[src/rtl/simon_pkg.sv]
// Shared types and constants for the Simon game engine.
package simon_pkg;

    typedef enum logic [2:0] {
        S_IDLE,
        S_ADD,
        S_SHOW,
        S_GAP,
        S_WAIT_IN,
        S_WIN,
        S_LOSE
    } state_t;

    localparam int unsigned SIMON_NUM_BUTTONS    = 4;
    localparam int unsigned SIMON_DEPTH          = 16;
    localparam int unsigned SIMON_ON_PULSES      = 2;
    localparam int unsigned SIMON_GAP_PULSES     = 1;
    localparam int unsigned SIMON_TIMEOUT_PULSES = 8;

    // Bits needed to hold values 0..n-1, never less than one.
    function automatic int unsigned width_of(input int unsigned n);
        return (n <= 2) ? 1 : $clog2(n);
    endfunction

    function automatic int unsigned max3(input int unsigned a, input int unsigned b,
                                         input int unsigned c);
        int unsigned m;
        m = (a > b) ? a : b;
        return (m > c) ? m : c;
    endfunction

endpackage

[src/rtl/simon_core_seq_mem.sv]
// Sequence storage: DEPTH x WIDTH register array, one synchronous write
// port and one combinational read port. The array is not reset.
module simon_seq_mem
    import simon_pkg::*;
#(
    parameter int unsigned DEPTH = SIMON_DEPTH,
    parameter int unsigned WIDTH = 2,
    parameter int unsigned AW    = 4
) (
    input  logic             clk_i,
    input  logic             we_i,
    input  logic [AW-1:0]    waddr_i,
    input  logic [WIDTH-1:0] wdata_i,
    input  logic [AW-1:0]    raddr_i,
    output logic [WIDTH-1:0] rdata_o
);

    logic [WIDTH-1:0] mem_q [DEPTH];

    // Capture one sequence element per ADD cycle.
    always_ff @(posedge clk_i) begin
        if (we_i) begin
            mem_q[waddr_i] <= wdata_i;
        end
    end

    assign rdata_o = mem_q[raddr_i];

endmodule

[src/rtl/simon_core.sv]
// Simon game engine: grows a random lamp sequence one step per round, plays
// it back using external timer pulses, then checks the player's presses.
// Optional build macro SIMON_INPUT_TIMEOUT_EN adds a player-inactivity
// timeout in WAIT_IN.
module simon_core
    import simon_pkg::*;
#(
    parameter int unsigned NUM_BUTTONS    = SIMON_NUM_BUTTONS,
    parameter int unsigned DEPTH          = SIMON_DEPTH,
    parameter int unsigned ON_PULSES      = SIMON_ON_PULSES,
    parameter int unsigned GAP_PULSES     = SIMON_GAP_PULSES,
    parameter int unsigned TIMEOUT_PULSES = SIMON_TIMEOUT_PULSES,
    localparam int unsigned BW = width_of(NUM_BUTTONS),
    localparam int unsigned LW = width_of(DEPTH + 1)
) (
    input  logic          CLK,
    input  logic          RST,
    input  logic          START,
    input  logic [BW-1:0] RAND,
    input  logic [BW-1:0] IN,
    input  logic          IN_VALID,
    input  logic          TIMER_PULSE,
    output logic          TIMER_GO,
    output logic [BW-1:0] OUT,
    output logic          OUT_ENA,
    output logic [LW-1:0] LEVEL,
    output logic [LW-1:0] HS_SCORE,
    output logic          HS,
    output logic          WIN,
    output logic          LOSE,
    output logic          BUSY
);

    localparam int unsigned CW = width_of(max3(ON_PULSES, GAP_PULSES, TIMEOUT_PULSES));
    localparam int unsigned MW = width_of(DEPTH);

    state_t        state_q, state_d;
    logic [LW-1:0] len_q, len_d;
    logic [LW-1:0] idx_q, idx_d;
    logic [CW-1:0] cnt_q, cnt_d;
    logic          go_q, go_d;
    logic          win_q, win_d;
    logic          lose_q, lose_d;
    logic          hs_q, hs_d;
    logic [LW-1:0] hs_score_q, hs_score_d;
    logic [BW-1:0] out_hold_q;

    logic          seq_we;
    logic [BW-1:0] seq_rd;
    logic [BW-1:0] rand_red;
    logic          pulse_v;
    logic          last_step;
    logic          press_ok;
    logic [LW-1:0] score;

    // A pulse landing in the timer-restart cycle belongs to the old count.
    assign pulse_v   = TIMER_PULSE & ~go_q;
    assign last_step = (idx_q == len_q - LW'(1));
    assign press_ok  = ({1'b0, IN} < (BW+1)'(NUM_BUTTONS)) && (IN == seq_rd);
    assign rand_red  = BW'({1'b0, RAND} % (BW+1)'(NUM_BUTTONS));

    simon_seq_mem #(
        .DEPTH (DEPTH),
        .WIDTH (BW),
        .AW    (MW)
    ) u_seq_mem (
        .clk_i   (CLK),
        .we_i    (seq_we),
        .waddr_i (len_q[MW-1:0]),
        .wdata_i (rand_red),
        .raddr_i (idx_q[MW-1:0]),
        .rdata_o (seq_rd)
    );

    // Next-state and datapath decisions for the game FSM.
    always_comb begin
        state_d    = state_q;
        len_d      = len_q;
        idx_d      = idx_q;
        cnt_d      = cnt_q;
        go_d       = 1'b0;
        win_d      = win_q;
        lose_d     = lose_q;
        hs_d       = hs_q;
        hs_score_d = hs_score_q;
        seq_we     = 1'b0;
        score      = len_q;

        case (state_q)
            S_IDLE: begin
                if (START) begin
                    win_d   = 1'b0;
                    lose_d  = 1'b0;
                    hs_d    = 1'b0;
                    len_d   = '0;
                    state_d = S_ADD;
                end
            end
            S_ADD: begin
                seq_we  = 1'b1;
                len_d   = len_q + LW'(1);
                idx_d   = '0;
                state_d = S_SHOW;
            end
            S_SHOW: begin
                if (pulse_v) begin
                    if (cnt_q == CW'(ON_PULSES - 1)) begin
                        state_d = S_GAP;
                    end else begin
                        cnt_d = cnt_q + CW'(1);
                    end
                end
            end
            S_GAP: begin
                if (pulse_v) begin
                    if (cnt_q == CW'(GAP_PULSES - 1)) begin
                        if (last_step) begin
                            idx_d   = '0;
                            state_d = S_WAIT_IN;
                        end else begin
                            idx_d   = idx_q + LW'(1);
                            state_d = S_SHOW;
                        end
                    end else begin
                        cnt_d = cnt_q + CW'(1);
                    end
                end
            end
            S_WAIT_IN: begin
                if (IN_VALID) begin
                    if (!press_ok) begin
                        state_d = S_LOSE;
                    end else if (!last_step) begin
                        idx_d = idx_q + LW'(1);
`ifdef SIMON_INPUT_TIMEOUT_EN
                        go_d  = 1'b1;
                        cnt_d = '0;
`endif
                    end else if (len_q == LW'(DEPTH)) begin
                        state_d = S_WIN;
                    end else begin
                        state_d = S_ADD;
                    end
                end
`ifdef SIMON_INPUT_TIMEOUT_EN
                else if (pulse_v) begin
                    if (cnt_q == CW'(TIMEOUT_PULSES - 1)) begin
                        state_d = S_LOSE;
                    end else begin
                        cnt_d = cnt_q + CW'(1);
                    end
                end
`endif
            end
            S_WIN, S_LOSE: begin
                score  = (state_q == S_WIN) ? len_q : len_q - LW'(1);
                win_d  = (state_q == S_WIN);
                lose_d = (state_q == S_LOSE);
                if (score > hs_score_q) begin
                    hs_score_d = score;
                    hs_d       = 1'b1;
                end
                state_d = S_IDLE;
            end
            default: state_d = S_IDLE;
        endcase

        // Every state entry restarts the pulse count; timed states also
        // kick the external timer in their first cycle.
        if (state_d != state_q) begin
            cnt_d = '0;
            go_d  = (state_d == S_SHOW) || (state_d == S_GAP);
`ifdef SIMON_INPUT_TIMEOUT_EN
            if (state_d == S_WAIT_IN) begin
                go_d = 1'b1;
            end
`endif
        end
    end

    // FSM and game registers with synchronous reset.
    always_ff @(posedge CLK) begin
        if (RST) begin
            state_q    <= S_IDLE;
            len_q      <= '0;
            idx_q      <= '0;
            cnt_q      <= '0;
            go_q       <= 1'b0;
            win_q      <= 1'b0;
            lose_q     <= 1'b0;
            hs_q       <= 1'b0;
            hs_score_q <= '0;
        end else begin
            state_q    <= state_d;
            len_q      <= len_d;
            idx_q      <= idx_d;
            cnt_q      <= cnt_d;
            go_q       <= go_d;
            win_q      <= win_d;
            lose_q     <= lose_d;
            hs_q       <= hs_d;
            hs_score_q <= hs_score_d;
        end
    end

    // Remember the lamp shown last so OUT stays stable while dark.
    always_ff @(posedge CLK) begin
        if (RST) begin
            out_hold_q <= '0;
        end else if (state_q == S_SHOW) begin
            out_hold_q <= seq_rd;
        end
    end

    assign OUT      = (state_q == S_SHOW) ? seq_rd : out_hold_q;
    assign OUT_ENA  = (state_q == S_SHOW);
    assign TIMER_GO = go_q;
    assign LEVEL    = len_q;
    assign HS_SCORE = hs_score_q;
    assign HS       = hs_q;
    assign WIN      = win_q;
    assign LOSE     = lose_q;
    assign BUSY     = (state_q != S_IDLE);

endmodule

[config.mk]
export PLATFORM = ihp-sg13g2
export DESIGN_NAME = simon_core
export DESIGN_NICKNAME = d
export VERILOG_FILES = /design/src/rtl/simon_pkg.sv /design/src/rtl/simon_core_seq_mem.sv /design/src/rtl/simon_core.sv
export SDC_FILE = /design/constraint.sdc
export NUM_CORES = 1
export LEC_CHECK = 0
export BUFFER_PORTS_ARGS = -buffer_cell sg13g2_buf_2
export CAP_MARGIN = 20
export CORE_ASPECT_RATIO = 1.75
export CORE_MARGIN = 25
export CORE_UTILIZATION = 29
export CTS_CLUSTER_DIAMETER = 40
export CTS_CLUSTER_SIZE = 4
export DETAILED_ROUTE_END_ITERATION = 10
export PLACE_DENSITY = 0.41
export RECOVER_POWER = 100
export SLEW_MARGIN = 40
export SYNTH_ARGS = -nofsm -noshare
export SYNTH_HDL_FRONTEND = slang
export SYNTH_SLANG_ARGS = --single-unit
[constraint.sdc]
create_clock -name CLK -period 3 [get_ports CLK]
set_input_delay 0.15 -clock CLK [delete_from_list [all_inputs] [get_ports CLK]]
set_output_delay 0.15 -clock CLK [all_outputs]
set_load 0.005 [all_outputs]
[ihp-sg13g2_excerpts/config.mk]
# From ihp-sg13g2/config.mk (excerpt)
# The design's config.mk overrides what is set with ?=.
export DONT_USE_CELLS += \
sg13g2_lgcp_1 \
sg13g2_sighold \
sg13g2_slgcp_1 \
sg13g2_dfrbp_2
export IO_PLACER_V ?= Metal2
export IO_PLACER_H ?= Metal3
export MIN_ROUTING_LAYER    ?= Metal2
export MAX_ROUTING_LAYER    ?= Metal5
[ihp-sg13g2_excerpts/tech.lef]
# From ihp-sg13g2/lef/sg13g2_tech.lef (excerpt)
LAYER Metal1
  TYPE ROUTING ;
  DIRECTION HORIZONTAL ;
  PITCH 0.42 ;
  WIDTH 0.16 ;
END Metal1
LAYER Metal2
  TYPE ROUTING ;
  DIRECTION VERTICAL ;
  PITCH 0.48 ;
  WIDTH 0.20 ;
END Metal2
LAYER Metal3
  TYPE ROUTING ;
  DIRECTION HORIZONTAL ;
  PITCH 0.42 ;
  WIDTH 0.20 ;
END Metal3
LAYER Metal4
  TYPE ROUTING ;
  DIRECTION VERTICAL ;
  PITCH 0.48 ;
  WIDTH 0.20 ;
END Metal4
LAYER Metal5
  TYPE ROUTING ;
  DIRECTION HORIZONTAL ;
  PITCH 0.42 ;
  WIDTH 0.20 ;
END Metal5
# From ihp-sg13g2/lef/sg13g2_stdcell.lef (excerpt)
SITE CoreSite
  CLASS CORE ;
  SIZE 0.48 BY 3.78 ;
END CoreSite
[ihp-sg13g2_excerpts/setRC.tcl]
# From ihp-sg13g2/setRC.tcl (excerpt)
# Resistance in kohm and capacitance in pF, per um of wire. Final timing uses extracted values instead.
set_layer_rc -layer Metal2 -resistance 2.53519E-03 -capacitance 1.69121E-04
set_layer_rc -layer Metal3 -resistance 1.54329E-03 -capacitance 1.82832E-04
set_layer_rc -layer Metal4 -resistance 6.31424E-04 -capacitance 1.66454E-04
set_layer_rc -layer Metal5 -resistance 6.84051E-04 -capacitance 8.57431E-05
set_wire_rc -signal -resistance 2.07259E-03 -capacitance 1.73072E-04
set_wire_rc -clock -resistance 2.48603E-03 -capacitance 1.44812E-04
[ihp-sg13g2_excerpts/cells.lib]
/* Parts of the Liberty data used for synthesis and timing (excerpt, values as in the source). It
   holds, for a selection of cell families, the type with the most total area after synthesis of the
   first run. Some cells of the worst setup path after synthesis of the first run are included. Some
   of that path's arcs have their delay table, in full. Everything else is left out. */
/* ihp-sg13g2/lib/sg13g2_stdcell_typ_1p20V_25C.lib */
library (sg13g2_stdcell_typ_1p20V_25C) {
  delay_model : table_lookup;
  capacitive_load_unit (1,pf);
  leakage_power_unit : "1pW";
  time_unit : "1ns";
  voltage_unit : "1V";
  nom_temperature : 25;
  nom_voltage : 1.2;
  operating_conditions (sg13g2_stdcell_typ_1p20V_25C) {
    process : 1;
    temperature : 25;
    voltage : 1.2;
  }
  lu_table_template (TIMING_DELAY_7x7ds1) {
    variable_1 : input_net_transition;
    variable_2 : total_output_net_capacitance;
  }
  cell (sg13g2_a21oi_1) {
    area : 9.072;
    cell_leakage_power : 114.477;
    pin (Y) {
      direction : "output";
      function : "!((A1*A2)+B1)";
    }
    pin (A1) {
      direction : "input";
      capacitance : 0.00301392;
      rise_capacitance : 0.00298592;
      fall_capacitance : 0.00304192;
    }
    pin (A2) {
      direction : "input";
      capacitance : 0.00304949;
      rise_capacitance : 0.00309582;
      fall_capacitance : 0.00300316;
    }
    pin (B1) {
      direction : "input";
      capacitance : 0.00287829;
      rise_capacitance : 0.0029488;
      fall_capacitance : 0.00280779;
    }
  }
  cell (sg13g2_buf_8) {
    area : 23.5872;
    pin (X) {
      direction : "output";
      function : "A";
      timing () {
        related_pin : "A";
        timing_sense : positive_unate;
        timing_type : combinational;
        cell_rise (TIMING_DELAY_7x7ds1) {
          index_1 ("0.0186, 0.0966, 0.174, 0.3294, 0.6408, 1.263, 2.5074");
          index_2 ("0.001, 0.1872, 0.312, 0.5184, 0.864, 1.44, 2.4");
          values ( \
            "0.0558704, 0.128711, 0.172578, 0.244419, 0.365035, 0.565099, 0.898737", \
            "0.0936785, 0.167695, 0.211413, 0.283443, 0.403843, 0.604508, 0.938082", \
            "0.118276, 0.194256, 0.23788, 0.309986, 0.430223, 0.630608, 0.964049", \
            "0.153844, 0.234287, 0.277558, 0.348997, 0.468887, 0.668695, 1.00243", \
            "0.202884, 0.292883, 0.335451, 0.406911, 0.526009, 0.725633, 1.05896", \
            "0.269509, 0.377137, 0.419155, 0.489546, 0.608051, 0.806617, 1.13888", \
            "0.359444, 0.487487, 0.536873, 0.606497, 0.725066, 0.923544, 1.25452" \
          );
        }
      }
    }
    pin (A) {
      direction : "input";
      capacitance : 0.00856578;
      rise_capacitance : 0.00870885;
      fall_capacitance : 0.00842272;
    }
  }
  cell (sg13g2_dfrbpq_1) {
    area : 48.9888;
    cell_leakage_power : 510.516;
    pin (Q) {
      direction : "output";
      function : "IQ";
      timing () {
        related_pin : "CLK";
        timing_sense : non_unate;
        timing_type : rising_edge;
        cell_rise (TIMING_DELAY_7x7ds1) {
          index_1 ("0.0186, 0.0966, 0.174, 0.3294, 0.6408, 1.263, 2.5074");
          index_2 ("0.001, 0.0234, 0.039, 0.0648, 0.108, 0.18, 0.3");
          values ( \
            "0.156312, 0.221556, 0.264872, 0.336742, 0.456284, 0.655461, 0.98727", \
            "0.193883, 0.259702, 0.303134, 0.374646, 0.494267, 0.693571, 1.02603", \
            "0.219552, 0.28525, 0.328671, 0.400172, 0.519756, 0.718981, 1.05283", \
            "0.258003, 0.323679, 0.367198, 0.438686, 0.558207, 0.75734, 1.0894", \
            "0.313349, 0.378983, 0.422406, 0.494019, 0.613563, 0.812697, 1.14462", \
            "0.389671, 0.455303, 0.498808, 0.570266, 0.689911, 0.889149, 1.22102", \
            "0.492522, 0.55849, 0.601935, 0.673454, 0.793027, 0.992345, 1.32417" \
          );
        }
      }
    }
    pin (CLK) {
      direction : "input";
      capacitance : 0.00276968;
      rise_capacitance : 0.00296935;
      fall_capacitance : 0.00253673;
    }
    pin (D) {
      direction : "input";
      capacitance : 0.00141962;
      rise_capacitance : 0.00140953;
      fall_capacitance : 0.00142972;
    }
    pin (RESET_B) {
      direction : "input";
      capacitance : 0.00508666;
      rise_capacitance : 0.00509659;
      fall_capacitance : 0.00507838;
    }
    ff (IQ,IQN) {
      clear : "RESET_B'";
      clocked_on : "CLK";
      next_state : "D";
    }
  }
  cell (sg13g2_mux2_1) {
    area : 18.144;
    cell_leakage_power : 246.339;
    pin (X) {
      direction : "output";
      function : "(!S*A0)+(S*A1)";
      timing () {
        related_pin : "A1";
        timing_sense : positive_unate;
        timing_type : combinational;
        cell_fall (TIMING_DELAY_7x7ds1) {
          index_1 ("0.0186, 0.0966, 0.174, 0.3294, 0.6408, 1.263, 2.5074");
          index_2 ("0.001, 0.0234, 0.039, 0.0648, 0.108, 0.18, 0.3");
          values ( \
            "0.0969935, 0.171768, 0.209285, 0.267736, 0.364094, 0.52397, 0.790293", \
            "0.128675, 0.204437, 0.242149, 0.300674, 0.397011, 0.557194, 0.823168", \
            "0.152699, 0.230586, 0.268573, 0.327502, 0.423945, 0.58401, 0.850178", \
            "0.188545, 0.271794, 0.310339, 0.370033, 0.467021, 0.627078, 0.893433", \
            "0.239042, 0.332715, 0.372456, 0.432614, 0.529993, 0.690466, 0.957403", \
            "0.306832, 0.41617, 0.459313, 0.521213, 0.618894, 0.779639, 1.04617", \
            "0.400154, 0.532625, 0.581955, 0.649399, 0.748703, 0.910653, 1.17651" \
          );
        }
      }
    }
    pin (A0) {
      direction : "input";
      capacitance : 0.00278055;
      rise_capacitance : 0.00282301;
      fall_capacitance : 0.00273808;
    }
    pin (A1) {
      direction : "input";
      capacitance : 0.00288461;
      rise_capacitance : 0.0029269;
      fall_capacitance : 0.00284232;
    }
    pin (S) {
      direction : "input";
      capacitance : 0.00505031;
      rise_capacitance : 0.00509659;
      fall_capacitance : 0.00500403;
    }
  }
}
* The excerpt's cells in the synthesized netlist of the first run
** Cells by type
- dfrbpq_1 :: number 63, total area 3086.3 um^2
- mux2_1 :: number 41, total area 743.9 um^2
- a21oi_1 :: number 34, total area 308.4 um^2
- buf_8 :: number 2, total area 47.2 um^2
- types not in the excerpt (31) :: number 265, total area 2650.6 um^2
- all cells :: number 405, total area 6836.4 um^2

* Worst setup path after synthesis of the first run, arc by arc
No wires, ideal clock.
** Launch
- Kind :: register -> register
- Launch clock arrival :: 0.0000 ns
** Arcs
- dfrbpq_1 :: timing arc CLK to Q, edges rise to rise, input transition 0.0000 ns, load capacitance 0.0173 pF, arc delay 0.1948 ns
- buf_16 :: timing arc A to X, edges rise to rise, input transition 0.0798 ns, load capacitance 0.0596 pF, arc delay 0.0973 ns
- mux4_1 :: timing arc S0 to X, edges rise to fall, input transition 0.0313 ns, load capacitance 0.0028 pF, arc delay 0.2079 ns
- mux2_1 :: timing arc A1 to X, edges fall to fall, input transition 0.0380 ns, load capacitance 0.0078 pF, arc delay 0.1278 ns
- mux2_1 :: timing arc S to X, edges fall to fall, input transition 0.0492 ns, load capacitance 0.0029 pF, arc delay 0.1258 ns
- a22oi_1 :: timing arc B1 to Y, edges fall to rise, input transition 0.0353 ns, load capacitance 0.0145 pF, arc delay 0.1441 ns
- a21o_2 :: timing arc A1 to X, edges rise to rise, input transition 0.1604 ns, load capacitance 0.0087 pF, arc delay 0.1598 ns
- buf_8 :: timing arc A to X, edges rise to rise, input transition 0.0402 ns, load capacitance 0.0178 pF, arc delay 0.0729 ns
- and3_2 :: timing arc B to X, edges rise to rise, input transition 0.0234 ns, load capacitance 0.0083 pF, arc delay 0.1372 ns
- a21o_1 :: timing arc A2 to X, edges rise to rise, input transition 0.0461 ns, load capacitance 0.0028 pF, arc delay 0.1022 ns
** At the end point
- Arrival :: 1.3699 ns
- Data required time :: 2.8815 ns
- Path slack :: 1.5116 ns

==> Implementation_results.wiki, run 1 <==
{| class="wikitable"
! Metric !! Value
|-
| Vias in the first global route || 3096
|-
| Final setup violating endpoints || 0
|-
| Maximum buffer depth of the clock tree || 2
|-
| Postcts setup bufs || 0
|-
| Pins over their fanout limit || 1
|-
| Critical path endpoint category || flop
|-
| Clock tree from TritonCTS || built
|-
| Power Dens Cells || 309 nW/um^2
|-
| Most used DFF post-synth || dfrbpq_1
|-
| Combinational share of power || 0.073
|-
| Share of the yosys chip area belonging to registers || 0.451
|-
| Fill count || 1539
|-
| Highest fanout seen on the critical path || 8
|-
| Total negative setup slack || 0 ns
|-
| Crit start category || flop
|-
| Tcrit/Tclk final || 0.599
|-
| Ant diodes || 0
|-
| Wire length of the first global-routing pass || 21900 um
|-
| Via count || 3014
|-
| Violated checks || fanout limit
|-
| Worst relative slew slack || 0.881
|-
| Remaining global-route overflow || 0
|-
| Number of optimization iterations in the first detailed-route pass || 4
|-
| Transition time at the pin with the least slew margin || 0.299 ns
|-
| Type of the tightest min-delay check || input pin to flop
|-
| Outcome || finished with violations
|-
| Global-route usage over all layers || 0.0479
|-
| WHS || 0.0423 ns
|-
| Pint || 2.08 mW
|-
| Netlist Area Pre-Place || 6840 um^2
|-
| Hold bufs inserted after CTS || 0
|-
| Fmax || 557 MHz
|-
| Fin crit period || 1.80 ns
|-
| Psw || 0.426 mW
|-
| Routed wire length || 14400 um
|-
| Library cell occupying the most area in the post-synthesis netlist || dfrbpq_1
|-
| Switching share of power || 0.170
|-
| Hold Fails Final Rpt || 0
|-
| RD Place Congestion || 0.470
|-
| Top cells by instance count after synthesis || 63 x dfrbpq_1, 41 x mux2_1, 38 x nand2_1, 34 x a21oi_1, 31 x nor2_1
|-
| Clock transition at the register clock pins on the worst setup and hold paths after CTS || 0.03 ns
|-
| Leakage power figure || 965 nW
|-
| Critical path arrival || 1.97 ns
|-
| Sequential group share of total power || 0.488
|-
| Number of sinks on the clock net || 63
|-
| Fraction of layout cells with a size suffix above 1 || 0.0554
|-
| Row Count || 53
|-
| Synthesized area per cell || 16.9 um^2
|-
| Top Ports || 27
|-
| Average routed wire per standard cell || 28.6 um
|-
| Die area || 42000 um^2
|-
| TritonCTS Buffers || 17
|-
| Data required time of the worst path || 3.17 ns
|-
| Final standard cell utilization of the core || 0.351
|-
| Mean number of vias per cell || 5.97
|-
| ANT nets after route || 0
|-
| Antenna violations before repair || 0
|-
| Unrepaired setup endpoints after global routing || no
|-
| Setup CP Type || flop to flop
|-
| Number of max-cap violations || 0
|-
| Number of max-slew violations in the final report || 0
|-
| Top-area cell type share of the netlist area || 0.451
|-
| Clk root buf || buf_8
|-
| Die Width || 166 um
|-
| Non-filler instance count after layout || 505
|-
| Top-count cell post-synth || dfrbpq_1
|-
| Largest net degree at the start of global routing || 17
|-
| DRC viols || 0
|-
| Clock Power Share || 0.439
|-
| Cells after synthesis || 405
|-
| Post-CTS Resized || 0
|-
| Floorplan core area || 23100 um^2
|-
| Largest cells by area after synthesis || dfrbpq_1 45%, mux2_1 11%, a21oi_1 4.5%, mux4_1 4.5%, nand2_1 4.0%
|-
| Max VDD drop || 3.92 mV
|-
| Placed wire-length estimate after detailed placement || 11800 um
|-
| Number of nets in the layout || 515
|-
| Port buffer count || 26
|-
| Area growth from synthesis to layout || 18.6%
|-
| Synth cell types || 35
|-
| Final Instance Area || 8110 um^2
|-
| Initial core utilization || 0.296
|-
| Worst clock skew || 0.00331 ns
|-
| Tapcell count || 0
|-
| Dpl cell area || 7400 um^2
|-
| Post-route setup slack || 1.20 ns
|-
| Level count of the clock H-tree || 4
|-
| Number of instances in the placed design || 487
|-
| FF+latch count, synth || 63
|-
| Height of the die || 253 um
|-
| Worst setup timing slack at the placement stage || 1.21 ns
|-
| Number of design-rule violations left by the first detailed-router iteration || 188
|-
| Skew-Pair Late Insertion Delay || 0.29 ns
|-
| Final total power || 2.50 mW
|-
| Synth Warn # || 1
|}
==> layout by cell type (no fill, tap or decap), types with 2 or more instances in the layout <==
cell type  count
a21o_1         8
a21oi_1       34
a221oi_1       3
a22oi_1        7
and2_1         8
and3_1         4
and4_1         4
buf_1         38
buf_16        16
buf_2          8
dfrbpq_1      63
inv_1         18
mux2_1        41
mux4_1         8
nand2_1       39
nand2b_1      11
nand3_1       18
nand4_1       10
nor2_1        32
nor2b_1       12
nor3_1        16
nor4_1         6
o21ai_1       15
or2_1          8
or3_1          2
tiehi         63
xnor2_1        5
xor2_1         3
==> critical path, stage by stage, from the launching register on <==
cell and delay (ns):
dfrbpq_1 0.36, mux4_1 0.31, mux2_1 0.14, mux2_1 0.13, a22oi_1 0.20, a21o_1 0.24, and3_2 0.18, a21o_1 0.11
==> logic make-up (layout without fill, tap and decap cells) <==
family / count (synthesis) / in the layout / share of synthesized area
AO/OA/AOI/OAI: 67 / 67 / 0.0976
AND/OR/NAND/NOR: 174 / 174 / 0.226
buffers and inverters: 43 / 81 / 0.0533
multiplexers: 49 / 49 / 0.153
other: 1 / 63 / 0.00106
XOR/XNOR: 8 / 8 / 0.0170
flip-flops: 63 / 63 / 0.451
==> path summary, 6_finish.rpt <==
| path | startpoint | end | slack [ns] | cells after the start |
|---|---|---|---|---|
| worst max-delay path | flop | flop | 1.20 | 7 |
| worst min-delay path | RST | HS_SCORE[0] | 0.04 | 2 |
| worst max register to register | flop | flop | 1.20 | 7 |
| worst min register to register | LOSE | LOSE | 0.30 | 2 |
==> state kept, by name, indices dropped and copies added (netlist names), named ones only <==
register / count
state_q: 3
cnt_q: 3
idx_q: 5
HS: 1
HS_SCORE: 5
u_seq_mem.mem_q: 32
WIN: 1
TIMER_GO: 1
out_hold_q: 2
LOSE: 1
LEVEL: 5
==> power by group through the flow <==
| stage | clock (mW) | sequential [mW] | combinational (mW) |
|---|---|---|---|
| 6_report | 1.10 | 1.22 | 0.184 |
| 5_1_grt | 1.16 | 1.23 | 0.211 |
| 4_1_cts | 1.12 | 1.22 | 0.190 |
| 3_5_place_dp | 0 | 1.23 | 0.189 |
| 3_3_place_gp | 0 | 1.23 | 0.190 |
| 2_1_floorplan | 0 | 1.21 | 0.149 |
==> cell type report <==
| cell class | instances | area [um^2] | area share |
|---|---|---|---|
| repair buffers | 46 | 348 | 0.0430 |
| multi-input cells | 298 | 3370 | 0.416 |
| clock inverters | 1 | 5.44 | 0.000671 |
| clock buffers | 17 | 749 | 0.0924 |
| tie cells | 63 | 457 | 0.0564 |
| flip-flops and latches | 63 | 3090 | 0.381 |
| inverters | 17 | 92.5 | 0.0114 |
==> routing by layer <==
layer	routed length, um	global-route usage	vias to the layer above	part of all wire
Metal4	182	0.000736	0	0.013
Metal3	5360	0.0639	27	0.37
Metal2	8880	0.135	1365	0.62
Metal5	0	0	-	0
Metal1	-	-	1622	-
No activity file was read; power rests on OpenSTA's default activity.
==> inputs of run 2 (changes only) <==
--- a/config.mk
+++ b/config.mk
@@ -5,6 +5,7 @@
 export SDC_FILE = /design/constraint.sdc
 export NUM_CORES = 1
 export LEC_CHECK = 0
+export ABC_AREA = 1
 export BUFFER_PORTS_ARGS = -buffer_cell sg13g2_buf_2
 export CAP_MARGIN = 20
 export CORE_ASPECT_RATIO = 1.75
@@ -13,7 +14,7 @@
 export CTS_CLUSTER_DIAMETER = 40
 export CTS_CLUSTER_SIZE = 4
 export DETAILED_ROUTE_END_ITERATION = 10
-export PLACE_DENSITY = 0.41
+export PLACE_DENSITY = 0.43
 export RECOVER_POWER = 100
 export SLEW_MARGIN = 40
 export SYNTH_ARGS = -nofsm -noshare
==> constraint.sdc (replaced) <==
create_clock -name CLK -period 1.6 [get_ports CLK]
set_input_delay 0.08 -clock CLK [delete_from_list [all_inputs] [get_ports CLK]]
set_output_delay 0.08 -clock CLK [all_outputs]
set_load 0.005 [all_outputs]
==> Implementation_results.wiki, run 2 <==
{| class="wikitable"
! Metric !! Value
|-
| Cells on worst reg2reg path || 13 (+6)
|-
| Tcrit/Tclk final || 0.980 (+0.381)
|-
| Top library cells by usage in the layout, fill and taps aside || 105 x nand2_1, 63 x tiehi, 63 x buf_1
|-
| Worst relative slew slack || 0.888 (+0.00750)
|-
| Netlist Area Pre-Place || 6300 um^2 (-7.8%)
|-
| Type of the tightest min-delay check || input pin to flop
|-
| Critical path arrival || 1.73 ns (-0.24 ns)
|-
| Largest net degree at the start of global routing || 17 (unchanged)
|-
| Ant diodes || 0 (unchanged)
|-
| Share of the yosys chip area belonging to registers || 0.490 (+0.0382)
|-
| Die Width || 161 um (-2.8%)
|-
| Maximum buffer depth of the clock tree || 2 (unchanged)
|-
| DRC viols || 0 (unchanged)
|-
| Max FFs per register || 32 (unchanged)
|-
| Unrepaired setup endpoints after global routing || yes
|-
| Antenna violations before repair || 0 (unchanged)
|-
| Worst clock skew || 0.00485 ns (+0.00154 ns)
|-
| Area growth from synthesis to layout || 30.5%
|-
| Row Count || 51 (-3.8%)
|-
| Top-area cell type share of the netlist area || 0.490 (+0.0382)
|-
| Average routed wire per standard cell || 22.7 um (-21%)
|-
| Wl on Metal2 || 8320 um (-6.3%)
|-
| Via count || 3247 (+7.7%)
|-
| Clock tree from TritonCTS || built
|-
| Skew-Pair Late Insertion Delay || 0.29 ns (about the same)
|-
| Leakage power figure || 851 nW (-12%)
|-
| Max VDD drop || 11.6 mV (+200%)
|-
| Die area || 39600 um^2 (-5.9%)
|-
| Setup CP Type || flop to flop
|-
| Synth Warn # || 1 (unchanged)
|-
| Crit Reg-Reg Startpoint || LEVEL[1]
|-
| Transition time at the pin with the least slew margin || 0.280 ns (-0.0188 ns)
|-
| Mean number of vias per cell || 5.27 (-12%)
|-
| Initial core utilization || 0.295 (-0.00134)
|-
| Outcome || finished with violations
|-
| Library cell occupying the most area in the post-synthesis netlist || dfrbpq_1
|-
| Wire length on Metal3 || 5150 um (-3.9%)
|-
| Depth of the worst hold-timing path || 3 (+1)
|-
| Cells after synthesis || 456 (+13%)
|-
| Final setup violating endpoints || 0 (unchanged)
|-
| Power Dens Cells || 571 nW/um^2 (+85%)
|-
| FF+latch count, synth || 63 (unchanged)
|-
| Data required time of the worst path || 1.77 ns (-1.40 ns)
|-
| Top layer reached by signal wires || Metal4
|-
| Final Instance Area || 8230 um^2 (+1.5%)
|-
| Most used DFF post-synth || dfrbpq_1
|-
| Register containing the most flip-flops in the final layout || u_seq_mem.mem_q
|-
| Remaining global-route overflow || 0 (unchanged)
|-
| Top-count cell post-synth || nand2_1
|-
| Port buffer count || 26 (unchanged)
|-
| Violated checks || fanout limit
|-
| Number of sinks on the clock net || 63 (unchanged)
|-
| Level count of the clock H-tree || 4 (unchanged)
|-
| Pins over their fanout limit || 1 (unchanged)
|-
| Crit path from || LEVEL[1]
|-
| RD Place Congestion || 0.468 (-0.40%)
|-
| Number of nets in the layout || 626 (+22%)
|-
| Final total power || 4.70 mW (+88%)
|-
| Commonest non-fill, non-tap cell in the layout || nand2_1
|-
| Tapcell count || 0 (unchanged)
|-
| Fin crit period || 1.57 ns (-0.228 ns)
|-
| Fmax || 638 MHz (+15%)
|-
| Clk root buf || buf_8
|-
| Number of max-slew violations in the final report || 0 (unchanged)
|-
| Number of design-rule violations left by the first detailed-router iteration || 231 (+23%)
|-
| Number of max-cap violations || 0 (unchanged)
|-
| Placed wire-length estimate after detailed placement || 11200 um (-5.6%)
|-
| Crit start category || flop
|-
| Vias in the first global route || 3138 (+1.4%)
|-
| Wire length of the first global-routing pass || 21100 um (-4.0%)
|-
| Clock transition at the register clock pins on the worst setup and hold paths after CTS || 0.03 ns (about the same)
|-
| Detail Route Metal4 WL || 512 um (+180%)
|-
| Fill count || 1457 (-5.3%)
|-
| Highest fanout seen on the critical path || 6 (-2)
|-
| Synth cell types || 28 (-20%)
|-
| Dpl cell area || 7190 um^2 (-2.7%)
|-
| Top cells by instance count after synthesis || 111 x nand2_1, 63 x dfrbpq_1, 58 x inv_1, 44 x o21ai_1, 37 x nor2_1
|-
| Hold Fails Final Rpt || 0 (unchanged)
|-
| Floorplan core area || 21400 um^2 (-7.4%)
|-
| Fraction of layout cells with a size suffix above 1 || 0.117 (+0.0614)
|-
| TritonCTS Buffers || 17 (unchanged)
|-
| Top Ports || 27 (unchanged)
|-
| ANT nets after route || 0 (unchanged)
|-
| Routed wire length || 14000 um (-3.1%)
|-
| Height of the die || 245 um (-3.2%)
|-
| Synthesized area per cell || 13.8 um^2 (-18%)
|-
| Largest cells by area after synthesis || dfrbpq_1 49%, nand2_1 13%, o21ai_1 6.3%, nand3_1 5.0%, inv_1 5.0%
|-
| Critical path endpoint category || flop
|-
| Startpoint of the lowest-slack hold path || RAND[1]
|-
| Number of optimization iterations in the first detailed-route pass || 4 (unchanged)
|-
| Global-route usage over all layers || 0.0494 (+0.00144)
|}
-- run 2: cell count changes in the layout (fill, tap and decap cells not counted), sizes merged, moves of 8 or more --
cell / before / now
buf: 63 / 103
mux2: 41 / 0
o21ai: 15 / 44
inv: 18 / 62
nand3: 18 / 35
nor3: 17 / 9
nand4: 10 / 1
nor2: 33 / 41
mux4: 8 / 0
nand2: 39 / 117
-- run 2: power breakdown --
part | switching (mW) | internal (mW)
registers | 0.0380 | 2.15
clock network | 0.587 | 1.49
logic | 0.259 | 0.171
total | 0.884 | 3.81
-- run 2: cell families after synthesis --
group | share of synthesized area
and+or+nand+nor | 0.295
xor gates and xnor gates | 0.0253
buffers and inverters | 0.0705
other | 0.00115
AOI/OAI and AO/OA | 0.118
DFF | 0.490
-- run 2: per-stage QoR --
stage | setup WS, ns | TNS [ns] | utilization | instances | hold WS, ns
finish | 0.0319 | 0 | 0.385 | 616 | 0.0865
global placement | 0.0261 | 0 | 0.336 | 576 | 0.268
CTS | 0.00816 | 0 | 0.374 | 597 | 0.0681
floorplan | 0.220 | 0 | - | 518 | 0.179
global route | -0.147 | -1.03 | 0.385 | 616 | 0.0833
detailed placement | -0.00797 | -0.0174 | 0.336 | 576 | 0.271
-- run 2: path summary, 6_finish.rpt --
path | to | slack [ns]
worst max-delay path | cnt_q[0] | 0.03
worst min-delay path | u_seq_mem.mem_q[7][1] | 0.09
worst max register to register | cnt_q[0] | 0.03
worst min register to register | u_seq_mem.mem_q[15][1] | 0.29
-- run 2: worst max-delay path: stages, from the launching register on --
cell and delay, ns:
dfrbpq_2 0.21, nor2_2 0.10, buf_1 0.09, nand3_1 0.10, nand2_2 0.08, xnor2_1 0.09, nand3_1 0.12, buf_1 0.11
nor2_2 0.05, nand3_1 0.11, nand2_1 0.06, xnor2_1 0.10, nand3_1 0.16, nor2b_1 0.07
-- run 2: area by class of cell --
cell class	instances	area, um^2	share of cell area
flip-flops and latches	63	3100	0.376
clock buffers	17	749	0.0911
tie cells	63	457	0.0556
inverters	61	347	0.0421
repair buffers	88	757	0.0920
clock inverters	1	5.44	0.000662
multi-input cells	323	2820	0.342
-- run 2: timing repair --
action	4_1_cts	5_1_grt
endpoints found under the hold margin	11	0
setup buffers	1	21
endpoints found under the setup margin	3	19
hold buffers	2	0
resized for setup	4	25
cloned	0	0
pin swaps	1	15
-- run 2: per-layer routing --
| layer | vias to the layer above | GRT usage |
|---|---|---|
| Metal2 | 1420 | 0.137 |
| Metal1 | 1768 | - |
| Metal4 | 0 | 0.00134 |
| Metal3 | 59 | 0.0670 |
| Metal5 | - | 0 |
==> inputs of run 3 (changes only) <==
==> constraint.sdc (replaced) <==
create_clock -name CLK -period 1.6 [get_ports CLK]
set_input_delay 0.08 -clock CLK [delete_from_list [all_inputs] [get_ports CLK]]
set_output_delay 0.08 -clock CLK [all_outputs]
set_load 0.02 [all_outputs]
==> Implementation_results.wiki, run 3 (synthesis gave the netlist of run 2 again) <==
{| class="wikitable"
! Metric !! Value
|-
| Outcome || finished with violations
|-
| Violated checks || fanout limit
|-
| Final setup violating endpoints || 0 (unchanged)
|-
| Level count of the clock H-tree || 4 (unchanged)
|-
| Top layer reached by signal wires || Metal4
|-
| ANT nets after route || 0 (unchanged)
|-
| Row Count || 51 (unchanged)
|-
| Wire length of the first global-routing pass || 21100 um (unchanged)
|-
| Wl on Metal2 || 8140 um (-2.2%)
|-
| Number of max-slew violations in the final report || 0 (unchanged)
|-
| Mean number of vias per cell || 5.30 (+0.53%)
|-
| Fraction of layout cells with a size suffix above 1 || 0.107 (-0.00957)
|-
| Clk root buf || buf_8
|-
| Vias in the first global route || 3138 (unchanged)
|-
| Remaining global-route overflow || 0 (unchanged)
|-
| Setup CP Type || flop to flop
|-
| Global-route usage over all layers || 0.0494 (unchanged)
|-
| Final Instance Area || 8210 um^2 (-0.22%)
|-
| Clock tree from TritonCTS || built
|-
| Type of the tightest min-delay check || input pin to flop
|-
| Die Width || 161 um (unchanged)
|-
| Initial core utilization || 0.295 (unchanged)
|-
| Max FFs per register || 32 (unchanged)
|-
| Register containing the most flip-flops in the final layout || u_seq_mem.mem_q
|-
| Placed wire-length estimate after detailed placement || 11200 um (unchanged)
|-
| Area growth from synthesis to layout || 30.3%
|-
| Leakage power figure || 851 nW (about the same)
|-
| Clock transition at the register clock pins on the worst setup and hold paths after CTS || 0.03 ns (about the same)
|-
| Top Ports || 27 (unchanged)
|-
| Dpl cell area || 7190 um^2 (unchanged)
|-
| Fin crit period || 1.57 ns (+0.000321 ns)
|-
| Crit Reg-Reg Startpoint || LEVEL[1]
|-
| Average routed wire per standard cell || 22.7 um (+0.23%)
|-
| Floorplan core area || 21400 um^2 (unchanged)
|-
| Number of design-rule violations left by the first detailed-router iteration || 219 (-5.2%)
|-
| Startpoint of the lowest-slack hold path || RAND[1]
|-
| Number of instances in the placed design || 576 (unchanged)
|-
| Worst setup timing slack at the placement stage || -0.00797 ns (unchanged)
|-
| Max VDD drop || 11.6 mV (-0.35%)
|-
| Post-route setup slack || 0.0316 ns (-0.000321 ns)
|-
| Skew-Pair Late Insertion Delay || 0.29 ns (about the same)
|-
| Critical path endpoint category || flop
|-
| Number of sinks on the clock net || 63 (unchanged)
|-
| Pins over their fanout limit || 1 (unchanged)
|-
| Port buffer count || 26 (unchanged)
|-
| Transition time at the pin with the least slew margin || 0.276 ns (-0.00367 ns)
|-
| Height of the die || 245 um (unchanged)
|-
| Highest fanout seen on the critical path || 6 (unchanged)
|-
| Number of nets in the layout || 625 (-0.16%)
|-
| Commonest non-fill, non-tap cell in the layout || nand2_1
|-
| Tcrit/Tclk final || 0.980 (about the same)
|-
| Total negative setup slack || 0 ns (unchanged)
|-
| Maximum buffer depth of the clock tree || 2 (unchanged)
|-
| Detail Route Metal4 WL || 725 um (+42%)
|-
| Top library cells by usage in the layout, fill and taps aside || 105 x nand2_1, 67 x buf_1, 63 x tiehi
|-
| Number of max-cap violations || 0 (unchanged)
|-
| Data required time of the worst path || 1.77 ns (about the same)
|-
| Wire length on Metal3 || 5130 um (-0.37%)
|-
| Crit start category || flop
|-
| Worst clock skew || 0.00489 ns (+0.0000360 ns)
|-
| Worst relative slew slack || 0.890 (+0.00146)
|-
| Antenna violations before repair || 0 (unchanged)
|-
| Tapcell count || 0 (unchanged)
|-
| Via count || 3259 (+0.37%)
|-
| Hold Fails Final Rpt || 0 (unchanged)
|-
| Non-filler instance count after layout || 615 (-0.16%)
|-
| Die area || 39600 um^2 (unchanged)
|-
| Ant diodes || 0 (unchanged)
|-
| Crit path from || LEVEL[1]
|-
| Number of optimization iterations in the first detailed-route pass || 5 (+1)
|-
| Critical path arrival || 1.73 ns (about the same)
|-
| DRC viols || 0 (unchanged)
|-
| Routed wire length || 14000 um (about the same)
|-
| Largest net degree at the start of global routing || 17 (unchanged)
|-
| TritonCTS Buffers || 17 (unchanged)
|-
| RD Place Congestion || 0.468 (unchanged)
|-
| Unrepaired setup endpoints after global routing || yes
|-
| Fmax || 638 MHz (about the same)
|-
| Power Dens Cells || 573 nW/um^2 (+0.26%)
|-
| Minimum setup slack among reg-to-reg paths || 0.03 ns (about the same)
|}
## run 3: timing repair
action | 4_1_cts | 5_1_grt
hold buffers | 2 | 0
endpoints found under the hold margin | 11 | 0
pin swaps | 1 | 15
setup buffers | 1 | 21
resized for setup | 4 | 25
setup endpoints to repair | 3 | 20
## run 3: critical path, cell delays in order, from the launching register on
cell and delay, ns:
dfrbpq_2 0.21, nor2_2 0.10, buf_1 0.09, nand3_1 0.10
nand2_2 0.08, xnor2_1 0.09, nand3_1 0.12, buf_1 0.11
nor2_2 0.05, nand3_1 0.11, nand2_1 0.06, xnor2_1 0.10
nand3_1 0.16, nor2b_1 0.07
## run 3: power by group
group | internal, mW | switching (mW)
logic | 0.167 | 0.269
registers | 2.15 | 0.0378
clock network | 1.49 | 0.583
## run 3: area by class of cell
| cell class | instances | area (um^2) |
|---|---|---|
| flip-flops and latches | 63 | 3100 |
| inverters | 61 | 345 |
| multi-input cells | 323 | 2820 |
| clock inverters | 1 | 5.44 |
| repair buffers | 87 | 740 |
| tie cells | 63 | 457 |
| clock buffers | 17 | 749 |
| fillers | 1460 | 13200 |
## run 3: path summary, 6_finish.rpt
path,end,depth (start not counted)
setup / recovery,cnt_q[0],13
hold / removal,u_seq_mem.mem_q[7][1],3
setup reg to reg,cnt_q[0],13
hold reg to reg,u_seq_mem.mem_q[15][1],2
## run 3: routing by layer
metal | up-vias | global-route usage
Metal1 | 1765 | -
Metal2 | 1417 | 0.137
Metal3 | 77 | 0.0670
Metal4 | 0 | 0.00134
Metal5 | - | 0
## run 3: through the flow
stage	util	hold WS [ns]	power, mW
after floorplan	-	0.179	2.46
after global placement	0.336	0.268	2.60
after detailed placement	0.336	0.271	2.60
after CTS	0.374	0.0681	4.72
after global routing	0.384	0.0833	4.89
final	0.384	0.0839	4.70
